<file path="src/rtl/axi_datademux.sv">
// axi_datademux: splits an interleaved 4:2:0 MCU AXI-Stream into separate Y, Cb and Cr AXI-Streams
// Ports:
//   clk, rst_n                          clock, asynchronous active-low reset
//   s_axis_*                            MCU input stream (tuser = first Y0 beat, tlast = last Cr beat)
//   m_axis_y_*                          luma output (tlast per block, tuser on first Y0 beat)
//   m_axis_cb_*, m_axis_cr_*            chroma outputs (tlast per block)
//   err_sync                            one-cycle pulse after a beat that broke MCU framing
module axi_datademux #(
    parameter int DATA_WIDTH = 32,
    parameter int BLOCK_LEN  = 64,
    parameter int Y_BLOCKS   = 4
) (
    input  logic                  clk,
    input  logic                  rst_n,
    input  logic [DATA_WIDTH-1:0] s_axis_tdata,
    input  logic                  s_axis_tvalid,
    output logic                  s_axis_tready,
    input  logic                  s_axis_tlast,
    input  logic                  s_axis_tuser,
    output logic [DATA_WIDTH-1:0] m_axis_y_tdata,
    output logic                  m_axis_y_tvalid,
    input  logic                  m_axis_y_tready,
    output logic                  m_axis_y_tlast,
    output logic                  m_axis_y_tuser,
    output logic [DATA_WIDTH-1:0] m_axis_cb_tdata,
    output logic                  m_axis_cb_tvalid,
    input  logic                  m_axis_cb_tready,
    output logic                  m_axis_cb_tlast,
    output logic [DATA_WIDTH-1:0] m_axis_cr_tdata,
    output logic                  m_axis_cr_tvalid,
    input  logic                  m_axis_cr_tready,
    output logic                  m_axis_cr_tlast,
    output logic                  err_sync
);
    localparam int CW = $clog2(BLOCK_LEN);
    typedef enum logic [1:0] {WAIT_SOF, ST_Y, ST_CB, ST_CR} state_t;
    state_t                r_state, w_state_nxt;
    logic [CW-1:0]         r_cnt, w_cnt_nxt;
    logic [1:0]            r_yblk, w_yblk_nxt;
    logic [DATA_WIDTH-1:0] r_y_data, r_cb_data, r_cr_data;
    logic                  r_y_valid, r_cb_valid, r_cr_valid;
    logic                  r_y_last, r_cb_last, r_cr_last, r_y_user, r_err;
    logic                  w_acc, w_blk_end, w_sof_exp;
    logic                  w_ld_y, w_ld_cb, w_ld_cr, w_ld_last, w_ld_user, w_err;
    // Ready follows only the register slice the current state routes into
    assign s_axis_tready = (r_state == ST_Y)  ? (!r_y_valid  || m_axis_y_tready)  :
                           (r_state == ST_CB) ? (!r_cb_valid || m_axis_cb_tready) :
                           (r_state == ST_CR) ? (!r_cr_valid || m_axis_cr_tready) : 1'b1;
    assign w_acc     = s_axis_tvalid && s_axis_tready;
    assign w_blk_end = r_cnt == CW'(BLOCK_LEN - 1);
    assign w_sof_exp = (r_state == ST_Y) && (r_cnt == '0) && (r_yblk == 2'd0);
    always_comb begin
        w_state_nxt = r_state;
        w_cnt_nxt   = r_cnt;
        w_yblk_nxt  = r_yblk;
        w_ld_y      = 1'b0;
        w_ld_cb     = 1'b0;
        w_ld_cr     = 1'b0;
        w_ld_last   = 1'b0;
        w_ld_user   = 1'b0;
        w_err       = 1'b0;
        if (w_acc) begin
            if (s_axis_tuser) begin
                // A start marker always (re)starts an MCU; only unexpected ones are errors
                w_ld_y      = 1'b1;
                w_ld_user   = 1'b1;
                w_err       = !(r_state == WAIT_SOF || w_sof_exp);
                w_state_nxt = ST_Y;
                w_cnt_nxt   = CW'(1);
                w_yblk_nxt  = 2'd0;
            end else if (w_sof_exp) begin
                w_err       = 1'b1;
                w_state_nxt = WAIT_SOF;
            end else if (r_state != WAIT_SOF) begin
                w_ld_y    = r_state == ST_Y;
                w_ld_cb   = r_state == ST_CB;
                w_ld_cr   = r_state == ST_CR;
                w_ld_last = w_blk_end || s_axis_tlast;
                w_cnt_nxt = w_blk_end ? '0 : r_cnt + CW'(1);
                if (r_state == ST_CR && w_blk_end) begin
                    w_err       = !s_axis_tlast;
                    w_state_nxt = s_axis_tlast ? ST_Y : WAIT_SOF;
                end else if (s_axis_tlast) begin
                    w_err       = 1'b1;
                    w_state_nxt = WAIT_SOF;
                    w_cnt_nxt   = '0;
                    w_yblk_nxt  = 2'd0;
                end else if (w_blk_end && r_state == ST_Y) begin
                    w_yblk_nxt  = (r_yblk == 2'(Y_BLOCKS - 1)) ? 2'd0 : r_yblk + 2'd1;
                    w_state_nxt = (r_yblk == 2'(Y_BLOCKS - 1)) ? ST_CB : ST_Y;
                end else if (w_blk_end && r_state == ST_CB) begin
                    w_state_nxt = ST_CR;
                end
            end
        end
    end
    always_ff @(posedge clk or negedge rst_n) begin
        if (!rst_n) begin
            r_state <= WAIT_SOF;
            r_cnt   <= '0;
            r_yblk  <= 2'd0;
        end else begin
            r_state <= w_state_nxt;
            r_cnt   <= w_cnt_nxt;
            r_yblk  <= w_yblk_nxt;
        end
    end
    always_ff @(posedge clk or negedge rst_n) begin
        if (!rst_n) begin
            r_y_data   <= '0;
            r_y_valid  <= 1'b0;
            r_y_last   <= 1'b0;
            r_y_user   <= 1'b0;
            r_cb_data  <= '0;
            r_cb_valid <= 1'b0;
            r_cb_last  <= 1'b0;
            r_cr_data  <= '0;
            r_cr_valid <= 1'b0;
            r_cr_last  <= 1'b0;
            r_err      <= 1'b0;
        end else begin
            r_err <= w_err;
            if (w_ld_y) begin
                r_y_data  <= s_axis_tdata;
                r_y_valid <= 1'b1;
                r_y_last  <= w_ld_last;
                r_y_user  <= w_ld_user;
            end else if (m_axis_y_tready) begin
                r_y_valid <= 1'b0;
            end
            if (w_ld_cb) begin
                r_cb_data  <= s_axis_tdata;
                r_cb_valid <= 1'b1;
                r_cb_last  <= w_ld_last;
            end else if (m_axis_cb_tready) begin
                r_cb_valid <= 1'b0;
            end
            if (w_ld_cr) begin
                r_cr_data  <= s_axis_tdata;
                r_cr_valid <= 1'b1;
                r_cr_last  <= w_ld_last;
            end else if (m_axis_cr_tready) begin
                r_cr_valid <= 1'b0;
            end
        end
    end
    assign m_axis_y_tdata   = r_y_data;
    assign m_axis_y_tvalid  = r_y_valid;
    assign m_axis_y_tlast   = r_y_last;
    assign m_axis_y_tuser   = r_y_user;
    assign m_axis_cb_tdata  = r_cb_data;
    assign m_axis_cb_tvalid = r_cb_valid;
    assign m_axis_cb_tlast  = r_cb_last;
    assign m_axis_cr_tdata  = r_cr_data;
    assign m_axis_cr_tvalid = r_cr_valid;
    assign m_axis_cr_tlast  = r_cr_last;
    assign err_sync         = r_err;
endmodule

</file>
<file path="config.mk">
export PLATFORM = asap7
export DESIGN_NAME = axi_datademux
export DESIGN_NICKNAME = d
export VERILOG_FILES = /design/src/rtl/axi_datademux.sv
export SDC_FILE = /design/constraint.sdc
export NUM_CORES = 1
export LEC_CHECK = 0
export BUFFER_PORTS_ARGS = -buffer_cell BUFx4_ASAP7_75t_R
export CORE_ASPECT_RATIO = 1.5
export CORE_MARGIN = 1
export CORE_UTILIZATION = 59
export CORNER = TC
export CTS_CLUSTER_DIAMETER = 40
export DETAILED_ROUTE_END_ITERATION = 16
export PLACE_DENSITY = 0.85
export SKIP_CTS_REPAIR_TIMING = 1
export SLEW_MARGIN = 5
export SYNTH_ARGS = -nofsm -noshare
export SYNTH_HDL_FRONTEND = slang
export SYNTH_SLANG_ARGS = --single-unit
</file>
<file path="constraint.sdc">
# times in ps, capacitances in fF
create_clock -name clk -period 861 [get_ports clk]
set_input_delay 172.2 -clock clk [delete_from_list [all_inputs] [get_ports clk]]
set_output_delay 172.2 -clock clk [all_outputs]
set_load 10 [all_outputs]
</file>
Yosys cells after proc, flatten, opt, wreduce, memory -nomap -nowiden
Index checks and enable logic that the tools add are counted.
Widths: inputs -> output; s select.

operators by class
  magnitude comparators = 0
  muxes and demuxes = 55
  shift-type cells = 0
  bitwise operators = 0
  multipliers = 0
  add/sub/neg operators = 2
  equality and inequality tests = 7
  reductions and logical operators = 30
  divide/modulo/power cells = 0

operator list
  operator             number
  $mux 6               6
  $mux 1               34
  $mux 2               15
  $reduce_bool 2->1    5
  $add 6x1->6 const B  1
  $eq 2x2->1 const B   3
  $eq 6x6->1 const B   1
  $logic_and 1x1->1    6
  $logic_not 6->1      1
  $reduce_and 3->1     2
  $reduce_bool 3->1    2
  $reduce_bool 6->1    1
  $logic_not 1->1      5
  $logic_or 1x1->1     5
  $reduce_and 5->1     1
  $logic_not 2->1      2
  $ne 2x2->1 const B   2
  $add 2x1->2 const B  1
  $eq 2x1->1 const B   1

storage, ports and cells
  ROM bits = 0
  memories = 0
  output and inout bits = 105
  input port bits = 40
  register bits = 114
  bits in latches = 0
  RAM bits = 0
  word-level logic and storage cells = 108

Depth between registers and ports, before layout
Gate-level depths: netlist of run 1.

  depth in word-level cells = 9
  gate-level depth with buffers = 8
  gate-level depth less buffers = 5

Least setup slack after synthesis of run 1
OpenSTA, ideal clock, no wires.

  path type = in2out
  start = input port m_axis_cr_tready
  end = output port s_axis_tready
  required time = 688.8 ps
  stages on the path = 3
  data arrival time = 268.2 ps
  buffers on the path = 0
  slack = 420.6 ps
  cell sequence = NOR3x1 -> AO211x2 -> NAND2x1

between the ends
  longest elaborated chain between the ends = 4

ends and longest elaborated chain
  element             RTL line  text
  start: declaration  31        input logic m_axis_cr_tready,
  $logic_or 1x1->1    48        (r_state == ST_CR) ? (!r_cr_valid || m_axis_cr_tready) : 1'b1;
  $mux 1              48
  $mux 1              47        (r_state == ST_CB) ? (!r_cb_valid || m_axis_cb_tready) :
  $mux 1              46        assign s_axis_tready = (r_state == ST_Y) ? (!r_y_valid || m_axis_y_tready) :
  end: declaration    17        output logic s_axis_tready,

Every way passes these cells.

Worst setup path after layout of run 1
  start = register r_state[1]
  end = output port s_axis_tready

between the ends
  longest elaborated chain between the ends = 4
  elaborated cells on any way between the ends = 6
  those cells by class = 3 x eq/ne; 3 x mux

ends and longest elaborated chain
  element                   RTL line  text
  start: declaration        37        state_t r_state, w_state_nxt;
  start signal: assignment  103       r_state <= w_state_nxt;
  $eq 2x2->1                48
  $mux 1                    48
  $mux 1                    47
  $mux 1 (*)                46

Every way passes the cells marked *; elsewhere a longest branch is shown, timed or not.

==> impl_metrics.tcl, run 1 <==
set metrics [dict create \
    clkTransAtPathRegs_ps 13 \
    global_route.usage.total_pct 11.2 \
    route.m4.wl_um 137 \
    routabilityCongestion 0.569 \
    timing.reg2reg.setup_slack_ps 404 \
    grt_util_m3_pct 24.9 \
    gr-usage-m2_pct 23.1 \
    detailedPlace.worstSlack_ps 322 \
    worstPathCellList "NOR3x1, AO211x2, NAND2x1, BUFx4" \
    synth-xor-area-share_pct 0.223 \
    critical_path_peak_fanout 12 \
    min_from "m_axis_y_tlast" \
    period_minus_slack_ps 487 \
    postSynth.asyncResetShare_pct 100 \
    dr.first_iter.drc_count 149 \
    detailed_place_hpwl_um 1200 \
    synthTopCellsByCount "INVx1 (116), DFFASRHQNx1 (114), NOR2x1 (69), AO21x1 (64), NAND2x1 (42)" \
    buffer_ports.inserted 144 \
    worst_r2r_startpoint "r_state[1]" \
    cts.root.buffer_cell "BUFx4" \
    irDropWorstVdd_mv 3.27 \
    clock_tree_from_tritoncts "built" \
    max_cap_violations 0 \
    worst-setup-path-type "reg2out" \
    critical_path_arrival_ps 315 \
    final.setup.tns_ps 0 \
    synth_simple_gate_area_share_pct 17.0 \
    peak_per_stage_delay_on_the_critical_path_ps 101 \
    wire_length_of_the_first_global_routing_pass_um 2690 \
    adder_cell_share_of_the_synthesized_area_pct 0 \
    chipWidth_um 11.4 \
    hold-worst-slack_ps 60.8 \
    detail_route.vias_per_cell 6.17 \
    dominant_synthesized_flop_cell "DFFASRHQNx1" \
    finish.utilization_pct 79.3 \
    syn-mean-instance-area_um2 0.145 \
    syn-instance-count 542 \
    grt_max_degree 66 \
    ctsHtreeMaxLevel 4 \
    dr.pass1.iters 4 \
    groute.layer.m4.usage_pct 2.90 \
    yosysMostFrequentCell "INVx1" \
    ys_types 35 \
    leakagePower_nw 76.2 \
    coreArea_um2 131 \
    design_area_um2 104 \
    min_period_over_period_pct 56.6 \
    finish.cell_count_without_fillers 909 \
    tightestPinTransition_ps 259 \
    clkLatencyLatePin_ps 82 \
    report.final.setup_viol 0 \
    die_area_um2 184 \
    status "complete, no violations" \
    worst_setup_path_end_kind "primary output" \
    power.density_cell_area_nw_per_um2 8860 \
    busiest_layer "M3" \
    worst_setup_start_kind "flip-flop" \
    area.growth.synth_to_final_pct 32.6 \
    finClkSkew_ps 5.84 \
    drt_drc_violations_left 0 \
    floorplan.initialDensity_pct 59.8 \
    fmax_ghz 2.05 \
    buffers_inverters_on_critical_path 1 \
    drive_gt1_share_pct 29.9 \
    number_of_routed_nets_with_antenna_violations 0 \
    tritoncts.num_buffers 17 \
    nNetsFinal 833 \
    most_area_consuming_cells_after_synthesis "DFFASRHQNx1 (55%), NOR2x1 (7.7%), AO21x1 (7.1%)" \
    wirelength_m2_um 524 \
    post-place-cells 878 \
    wl_m3_um 902 \
    ios 145 \
    rsz_0062_raised_after_global_routing "no" \
    grt-ovfl-total 0 \
    largest_family_of_logic_cells_by_synthesized_area "compound AO/OA/AOI/OAI gates" \
    ctsLongestPathBuffers 2 \
    synth-seq-cells 114 \
    die_y_um 16.1 \
    synth.cell_area_um2 78.4 \
    rows 52 \
    cpMaxStageDelayCell "DFFASRHQNx1" \
    holdCritPathClass "reg2reg" \
    seq_area_frac_synth_pct 55.1 \
    ys_warn_count 1 \
    slew_violations 0 \
    numClockSinks 114 \
    max-slew-margin-rel_pct 19.2 \
    finalWirelength_um 1630 \
    critical-path-top-delay-family "flip-flops" \
    post_synthesis_compound_gate_area_fraction_pct 17.6 \
    totalPowerFinal_mw 0.922 \
    synth_top_area_cell "DFFASRHQNx1" \
    worstPathRequired_ps 689 \
    final_hold_viol_count 0 \
    setup.worst_path.start "r_state[1]" \
    route.detailed.wl_per_inst_um 1.79 \
    detailed_place.area_um2 98.8 \
    fin_ws_ps 374 \
    via_count 5607 \
    vias_in_the_first_global_route 5471 \
    antenna_cells 0 \
    yosys.area.top_type_share_pct 55.1 \
]
[cell type report]
| class | instances | area (um2) |
|---|---|---|
| Sequential cell | 114 | 43.2 |
| Multi-Input combinational cell | 280 | 27.3 |
| Fill cell | 594 | 27.1 |
| Timing Repair Buffer | 149 | 15.1 |
| Inverter | 117 | 5.13 |
| Tie cell | 114 | 4.99 |
| Clock buffer | 25 | 4.71 |
| Tap cell | 104 | 3.03 |
| Clock inverter | 6 | 0.481 |
[path summary, 6_finish.rpt]
kind	to	cells past startpoint
min in group asynchronous	m_axis_cb_tdata[16]	1
min reg2reg	m_axis_y_tlast	1
min	m_axis_y_tlast	1
max	s_axis_tready	4
max reg2reg	m_axis_cr_tdata[25]	6
max in group asynchronous	m_axis_cb_tdata[0]	2
[power breakdown]
group	internal, mW	switching, mW
Sequential	0.229	0.0468
Combinational	0.169	0.299
Clock	0.114	0.0650
[kinds of logic after synthesis]
logic type | after synthesis
simple gates | 145
other cells | 1
flops | 114
buf+inv | 147
compound gates | 134
xor+xnor | 1
[state kept, by name (all words and copies together), names as in the netlist, 2 cells and up]
| register | cells |
|---|---|
| m_axis_cb_tdata | 32 |
| m_axis_cr_tdata | 32 |
| m_axis_y_tdata | 32 |
| r_cnt | 6 |
| r_state | 2 |
| r_yblk | 2 |
[routing by layer]
metal | vias up | part of all wire, %
M1 | 2076 | -
M2 | 3022 | 32
M3 | 413 | 55
M4 | 96 | 8.4
M5 | 0 | 4.0
M6 | 0 | 0
M7 | - | 0
[layout by cell type, fill, tap and decap left out, types with 5 or more instances in the layout]
cell type / count
BUFx3: 5
OA21x2: 35
OAI21x1: 5
NOR2x1: 69
OA211x2: 5
OR2x2: 5
OAI22x1: 6
BUFx4: 145
AO21x1: 64
OR3x1: 8
TIEHIx1: 114
BUFx10: 21
DFFASRHQNx1: 114
INVx1: 116
NAND2x1: 42
AO21x2: 10
Power figures use the tool's default switching activity.
==> run 2, diff against run 1 <==
--- a/config.mk
+++ b/config.mk
@@ -8,11 +8,11 @@
 export BUFFER_PORTS_ARGS = -buffer_cell BUFx4_ASAP7_75t_R
 export CORE_ASPECT_RATIO = 1.5
 export CORE_MARGIN = 1
-export CORE_UTILIZATION = 59
+export CORE_UTILIZATION = 50
 export CORNER = TC
 export CTS_CLUSTER_DIAMETER = 40
 export DETAILED_ROUTE_END_ITERATION = 16
-export PLACE_DENSITY = 0.85
+export PLACE_DENSITY = 0.77
 export SKIP_CTS_REPAIR_TIMING = 1
 export SLEW_MARGIN = 5
 export SYNTH_ARGS = -nofsm -noshare
==> constraint.sdc (replaced) <==
# times in ps, capacitances in fF
create_clock -name clk -period 415 [get_ports clk]
set_input_delay 83 -clock clk [delete_from_list [all_inputs] [get_ports clk]]
set_output_delay 83 -clock clk [all_outputs]
set_load 10 [all_outputs]
==> run 2 against run 1 <==
Hold slack lost 47 ps. Combinational power rose by 110%. Die area up 15%. Clock-buffer cell count fell by 3.
==> impl_metrics.tcl, run 2 (same netlist as run 1, synthesis figures left out) <==
set metrics [dict create \
    via_count 5451 \
    min_period_over_period_pct 91.9 \
    fmax_ghz 2.62 \
    wire_length_of_the_first_global_routing_pass_um 2610 \
    holdCritPathClass "in2async" \
    die_area_um2 212 \
    slew_violations 0 \
    leakagePower_nw 77.4 \
    finClkSkew_ps 6.27 \
    route.detailed.wl_per_inst_um 1.77 \
    vias_in_the_first_global_route 5286 \
    rsz_0062_raised_after_global_routing "no" \
    gr-usage-m2_pct 19.2 \
    period_minus_slack_ps 381 \
    max_cap_violations 0 \
    report.final.setup_viol 0 \
    post-place-cells 890 \
    cts.root.buffer_cell "BUFx4" \
    clkLatencyLatePin_ps 83 \
    worst_setup_path_end_kind "primary output" \
    critical_path_peak_fanout 8 \
    layout_common_cells "BUFx4 (145), INVx1 (116), DFFASRHQNx1 (114), TIEHIx1 (114), NOR2x1 (69)" \
    hold-worst-slack_ps 13.4 \
    chipWidth_um 12.2 \
    clock_tree_from_tritoncts "built" \
    nNetsFinal 837 \
    global_route.usage.total_pct 9.46 \
    rows 56 \
    worst_setup_start_kind "flip-flop" \
    final.setup.tns_ps 0 \
    status "complete, no violations" \
    finish.cell_count_without_fillers 922 \
    grt-ovfl-total 0 \
    finalWirelength_um 1630 \
    routabilityCongestion 0.539 \
    final_hold_viol_count 0 \
    die_y_um 17.3 \
    dr.first_iter.drc_count 87 \
    drive_gt1_share_pct 30.4 \
    drt_drc_violations_left 0 \
    ios 145 \
    worst-setup-path-type "reg2out" \
    grt_util_m3_pct 20.8 \
    number_of_routed_nets_with_antenna_violations 0 \
    antenna_cells 0 \
    floorplan.initialDensity_pct 51.1 \
    ctsLongestPathBuffers 2 \
    power.density_cell_area_nw_per_um2 18200 \
    tightestPinTransition_ps 219 \
    dr.pass1.iters 4 \
    critical_path_arrival_ps 298 \
    clkTransAtPathRegs_ps 15 \
    buffer_ports.inserted 144 \
    detailed_place_hpwl_um 1210 \
    busiest_layer "M3" \
    irDropWorstVdd_mv 6.69 \
    coreArea_um2 153 \
    worstPathRequired_ps 332 \
    tritoncts.num_buffers 17 \
    most_frequent_standard_cell_in_the_layout_excluding_fill_and_tap_cells "BUFx4" \
    numClockSinks 114 \
    ctsHtreeMaxLevel 4 \
    detail_route.vias_per_cell 5.91 \
    grt_max_degree 68 \
    groute.layer.m4.usage_pct 2.80 \
    area.growth.synth_to_final_pct 33.6 \
    max-slew-margin-rel_pct 31.6 \
]
run 2: area by class of cell:
| cell class | count | area [um2] |
|---|---|---|
| Fill cell | 858 | 48.8 |
| Sequential cell | 114 | 43.2 |
| Multi-Input combinational cell | 280 | 27.3 |
| Timing Repair Buffer | 153 | 15.7 |
| Inverter | 117 | 5.13 |
| Tie cell | 114 | 4.99 |
| Clock buffer | 22 | 4.23 |
| Tap cell | 112 | 3.27 |
| Clock inverter | 10 | 0.875 |
run 2: metal layers:
| layer | vias to the layer above | wire (um) | part of all wire (%) |
|---|---|---|---|
| M1 | 2085 | - | - |
| M5 | 0 | 73 | 4.5 |
| M4 | 98 | 132 | 8.1 |
| M6 | 0 | 0 | 0 |
| M2 | 2946 | 534 | 33 |
| M3 | 322 | 890 | 55 |
| M7 | - | 0 | 0 |
run 2: final timing paths:
check | start | to | slack (ps) | depth (start not counted)
min | rst_n | m_axis_cb_tdata[28] | 13 | 1
max in group asynchronous | rst_n | m_axis_y_tdata[6] | 267 | 2
min reg2reg | m_axis_y_tlast | m_axis_y_tlast | 58 | 1
min in group clk | m_axis_cr_tready | m_axis_cr_tvalid | 17 | 2
max | r_state[1] | s_axis_tready | 34 | 4
max reg2reg | r_state[1] | m_axis_cr_tdata[22] | 73 | 6
run 2: where the power goes:
| part | leakage, nW | internal [mW] | switching (mW) |
|---|---|---|---|
| registers | 20.9 | 0.474 | 0.0925 |
| logic | 49.2 | 0.351 | 0.622 |
| clock network | 7.28 | 0.220 | 0.145 |
run 2: stage by stage:
stage               utilization (%)  area [um2]  worst slack (ps)  total power, mW
global placement               64.9        99.6              85.3             1.54
floorplan                         -        83.4               132             1.30
global route                   68.2         105              23.9             1.95
finish                         68.2         105              33.5             1.90
CTS                            68.2         105              33.0             1.91
detailed placement             64.9        99.6              80.2             1.55
run 2: critical path, stage by stage, from the launching register on:
cell and delay, ps:
DFFASRHQNx1 86, BUFx3 39, AO211x2 33, NAND2x1 17, BUFx4 39
==> run 3, diff against run 2 <==
--- a/config.mk
+++ b/config.mk
@@ -7,12 +7,12 @@
 export LEC_CHECK = 0
 export BUFFER_PORTS_ARGS = -buffer_cell BUFx4_ASAP7_75t_R
 export CORE_ASPECT_RATIO = 1.5
-export CORE_MARGIN = 1
-export CORE_UTILIZATION = 50
+export CORE_UTILIZATION = 51
 export CORNER = TC
+export CTS_BUF_LIST = BUFx8_ASAP7_75t_R
 export CTS_CLUSTER_DIAMETER = 40
 export DETAILED_ROUTE_END_ITERATION = 16
-export PLACE_DENSITY = 0.77
+export PLACE_DENSITY = 0.78
 export SKIP_CTS_REPAIR_TIMING = 1
 export SLEW_MARGIN = 5
 export SYNTH_ARGS = -nofsm -noshare
==> run 3 against run 2 <==
First-iteration DRC count increased by 11%. Power fell by 4.0%. Final area decreased by 1.3%. Global-route usage rose by 0.29 points. Die area down 1.7%. Clock power is 21% lower.
==> impl_metrics.tcl, run 3 (same netlist as run 1, synthesis figures left out) <==
set metrics [dict create \
    chipWidth_um 12.1 \
    dr.first_iter.drc_count 97 \
    dr.pass1.iters 4 \
    timing.reg2reg.setup_slack_ps 72 \
    worstPathRequired_ps 332 \
    ctsLongestPathBuffers 2 \
    worst_setup_start_kind "flip-flop" \
    fmax_ghz 2.67 \
    number_of_routed_nets_with_antenna_violations 0 \
    buffer_ports.inserted 144 \
    floorplan.initialDensity_pct 52.3 \
    final_hold_viol_count 0 \
    coreArea_um2 150 \
    netSwitchingFraction_pct 46.1 \
    antenna_cells 0 \
    final.setup.tns_ps 0 \
    cts.root.buffer_cell "BUFx8" \
    switching_power_mw 0.843 \
    grt_max_degree 80 \
    irDropWorstVdd_mv 6.26 \
    drt_drc_violations_left 0 \
    slew_violations 0 \
    power.density_cell_area_nw_per_um2 17700 \
    layout_common_cells "BUFx4 (144), INVx1 (117), DFFASRHQNx1 (114), TIEHIx1 (114), NOR2x1 (69)" \
    clkTransAtPathRegs_ps 14 \
    power.share.clock_pct 15.9 \
    worst_setup_path_end_kind "primary output" \
    min_period_over_period_pct 90.3 \
    route.detailed.wl_per_inst_um 1.79 \
    rows 55 \
    status "complete, no violations" \
    worst-setup-path-type "reg2out" \
    filler_cell_count 807 \
    clkLatencyLatePin_ps 60 \
    die_area_um2 208 \
    max_cap_violations 0 \
    critical_path_arrival_ps 292 \
    rsz_0062_raised_after_global_routing "no" \
    clock_tree_from_tritoncts "built" \
    power_report.internal_total_mw 0.987 \
    nNetsFinal 836 \
    vias_in_the_first_global_route 5308 \
    routabilityCongestion 0.550 \
    leakagePower_nw 74.7 \
    finClkSkew_ps 4.24 \
    global_route.usage.total_pct 9.75 \
    tritoncts.num_buffers 17 \
    detail_route.vias_per_cell 6.05 \
    detailed_place.area_um2 99.3 \
    report.final.setup_viol 0 \
    detailed_place_hpwl_um 1210 \
    ios 145 \
    grt-ovfl-total 0 \
    wire_length_of_the_first_global_routing_pass_um 2670 \
    tightestPinTransition_ps 228 \
    drive_gt1_share_pct 30.0 \
    power.share.combinational_pct 52.9 \
    area.growth.synth_to_final_pct 31.9 \
    design_area_um2 103 \
    finalWirelength_um 1640 \
    sequentialPowerShare_pct 31.2 \
    die_y_um 17.2 \
    critical_path_peak_fanout 12 \
    most_frequent_standard_cell_in_the_layout_excluding_fill_and_tap_cells "BUFx4" \
    via_count 5546 \
    holdCritPathClass "in2reg" \
    max-slew-margin-rel_pct 28.7 \
    ctsHtreeMaxLevel 4 \
    numClockSinks 114 \
    period_minus_slack_ps 375 \
]
-- run 3: final timing paths --
path,cells after the start,end,start
worst max register to register,5,r_cnt[1],r_state[1]
worst min register to register,1,m_axis_y_tlast,m_axis_y_tlast
min in group asynchronous,1,m_axis_cr_tdata[24],rst_n
max in group asynchronous,2,m_axis_cr_tdata[20],rst_n
worst min-delay path,2,m_axis_cr_tvalid,m_axis_cr_tready
worst max-delay path,4,s_axis_tready,r_state[1]
-- run 3: final cells by class --
cell class / instances / area, um2 / area share, %
tie: 114 / 4.99 / 4.82
clock inverter: 11 / 0.787 / 0.761
tap: 110 / 3.21 / 3.10
multi-input combinational: 280 / 27.3 / 26.4
inverter: 117 / 5.13 / 4.96
sequential: 114 / 43.2 / 41.8
timing repair buffer: 152 / 15.5 / 14.9
clock buffer: 19 / 3.32 / 3.21
-- run 3: layer usage --
metal / vias up / GRT usage [%] / routed length [um]
M2: 2982 / 20.8 / 545
M5: 0 / 3.37 / 76
M4: 96 / 2.63 / 160
M6: 0 / 0 / 0
M7: - / 0 / 0
M3: 386 / 20.8 / 860
M1: 2082 / - / -
-- run 3: critical path, cell delays in order (launching register included) --
cell         delay, ps
DFFASRHQNx1        103
NOR3x1              33
AO211x2             36
NAND2x1             17
BUFx4               40
-- run 3: through the flow --
| stage | setup WS, ps | util [%] | total power, mW | instances | hold slack [ps] |
|---|---|---|---|---|---|
| finish | 40.3 | 69.0 | 1.83 | 917 | 38.8 |
| global route | 32.0 | 69.0 | 1.88 | 917 | 36.2 |
| global placement | 86.1 | 66.2 | 1.54 | 887 | 57.6 |
| floorplan | 132 | - | 1.30 | 655 | 55.0 |
| CTS | 41.2 | 69.0 | 1.84 | 917 | 36.9 |
| detailed placement | 81.3 | 66.2 | 1.55 | 887 | 58.3 |
-- run 3: power groups by stage --
| stage | sequential (mW) | clock, mW | combinational, mW |
|---|---|---|---|
| 6_report | 0.570 | 0.290 | 0.968 |
| 5_1_grt | 0.578 | 0.302 | 0.996 |
| 4_1_cts | 0.571 | 0.293 | 0.973 |
| 3_5_place_dp | 0.577 | 0 | 0.969 |
| 3_3_place_gp | 0.574 | 0 | 0.962 |
| 2_1_floorplan | 0.557 | 0 | 0.743 |
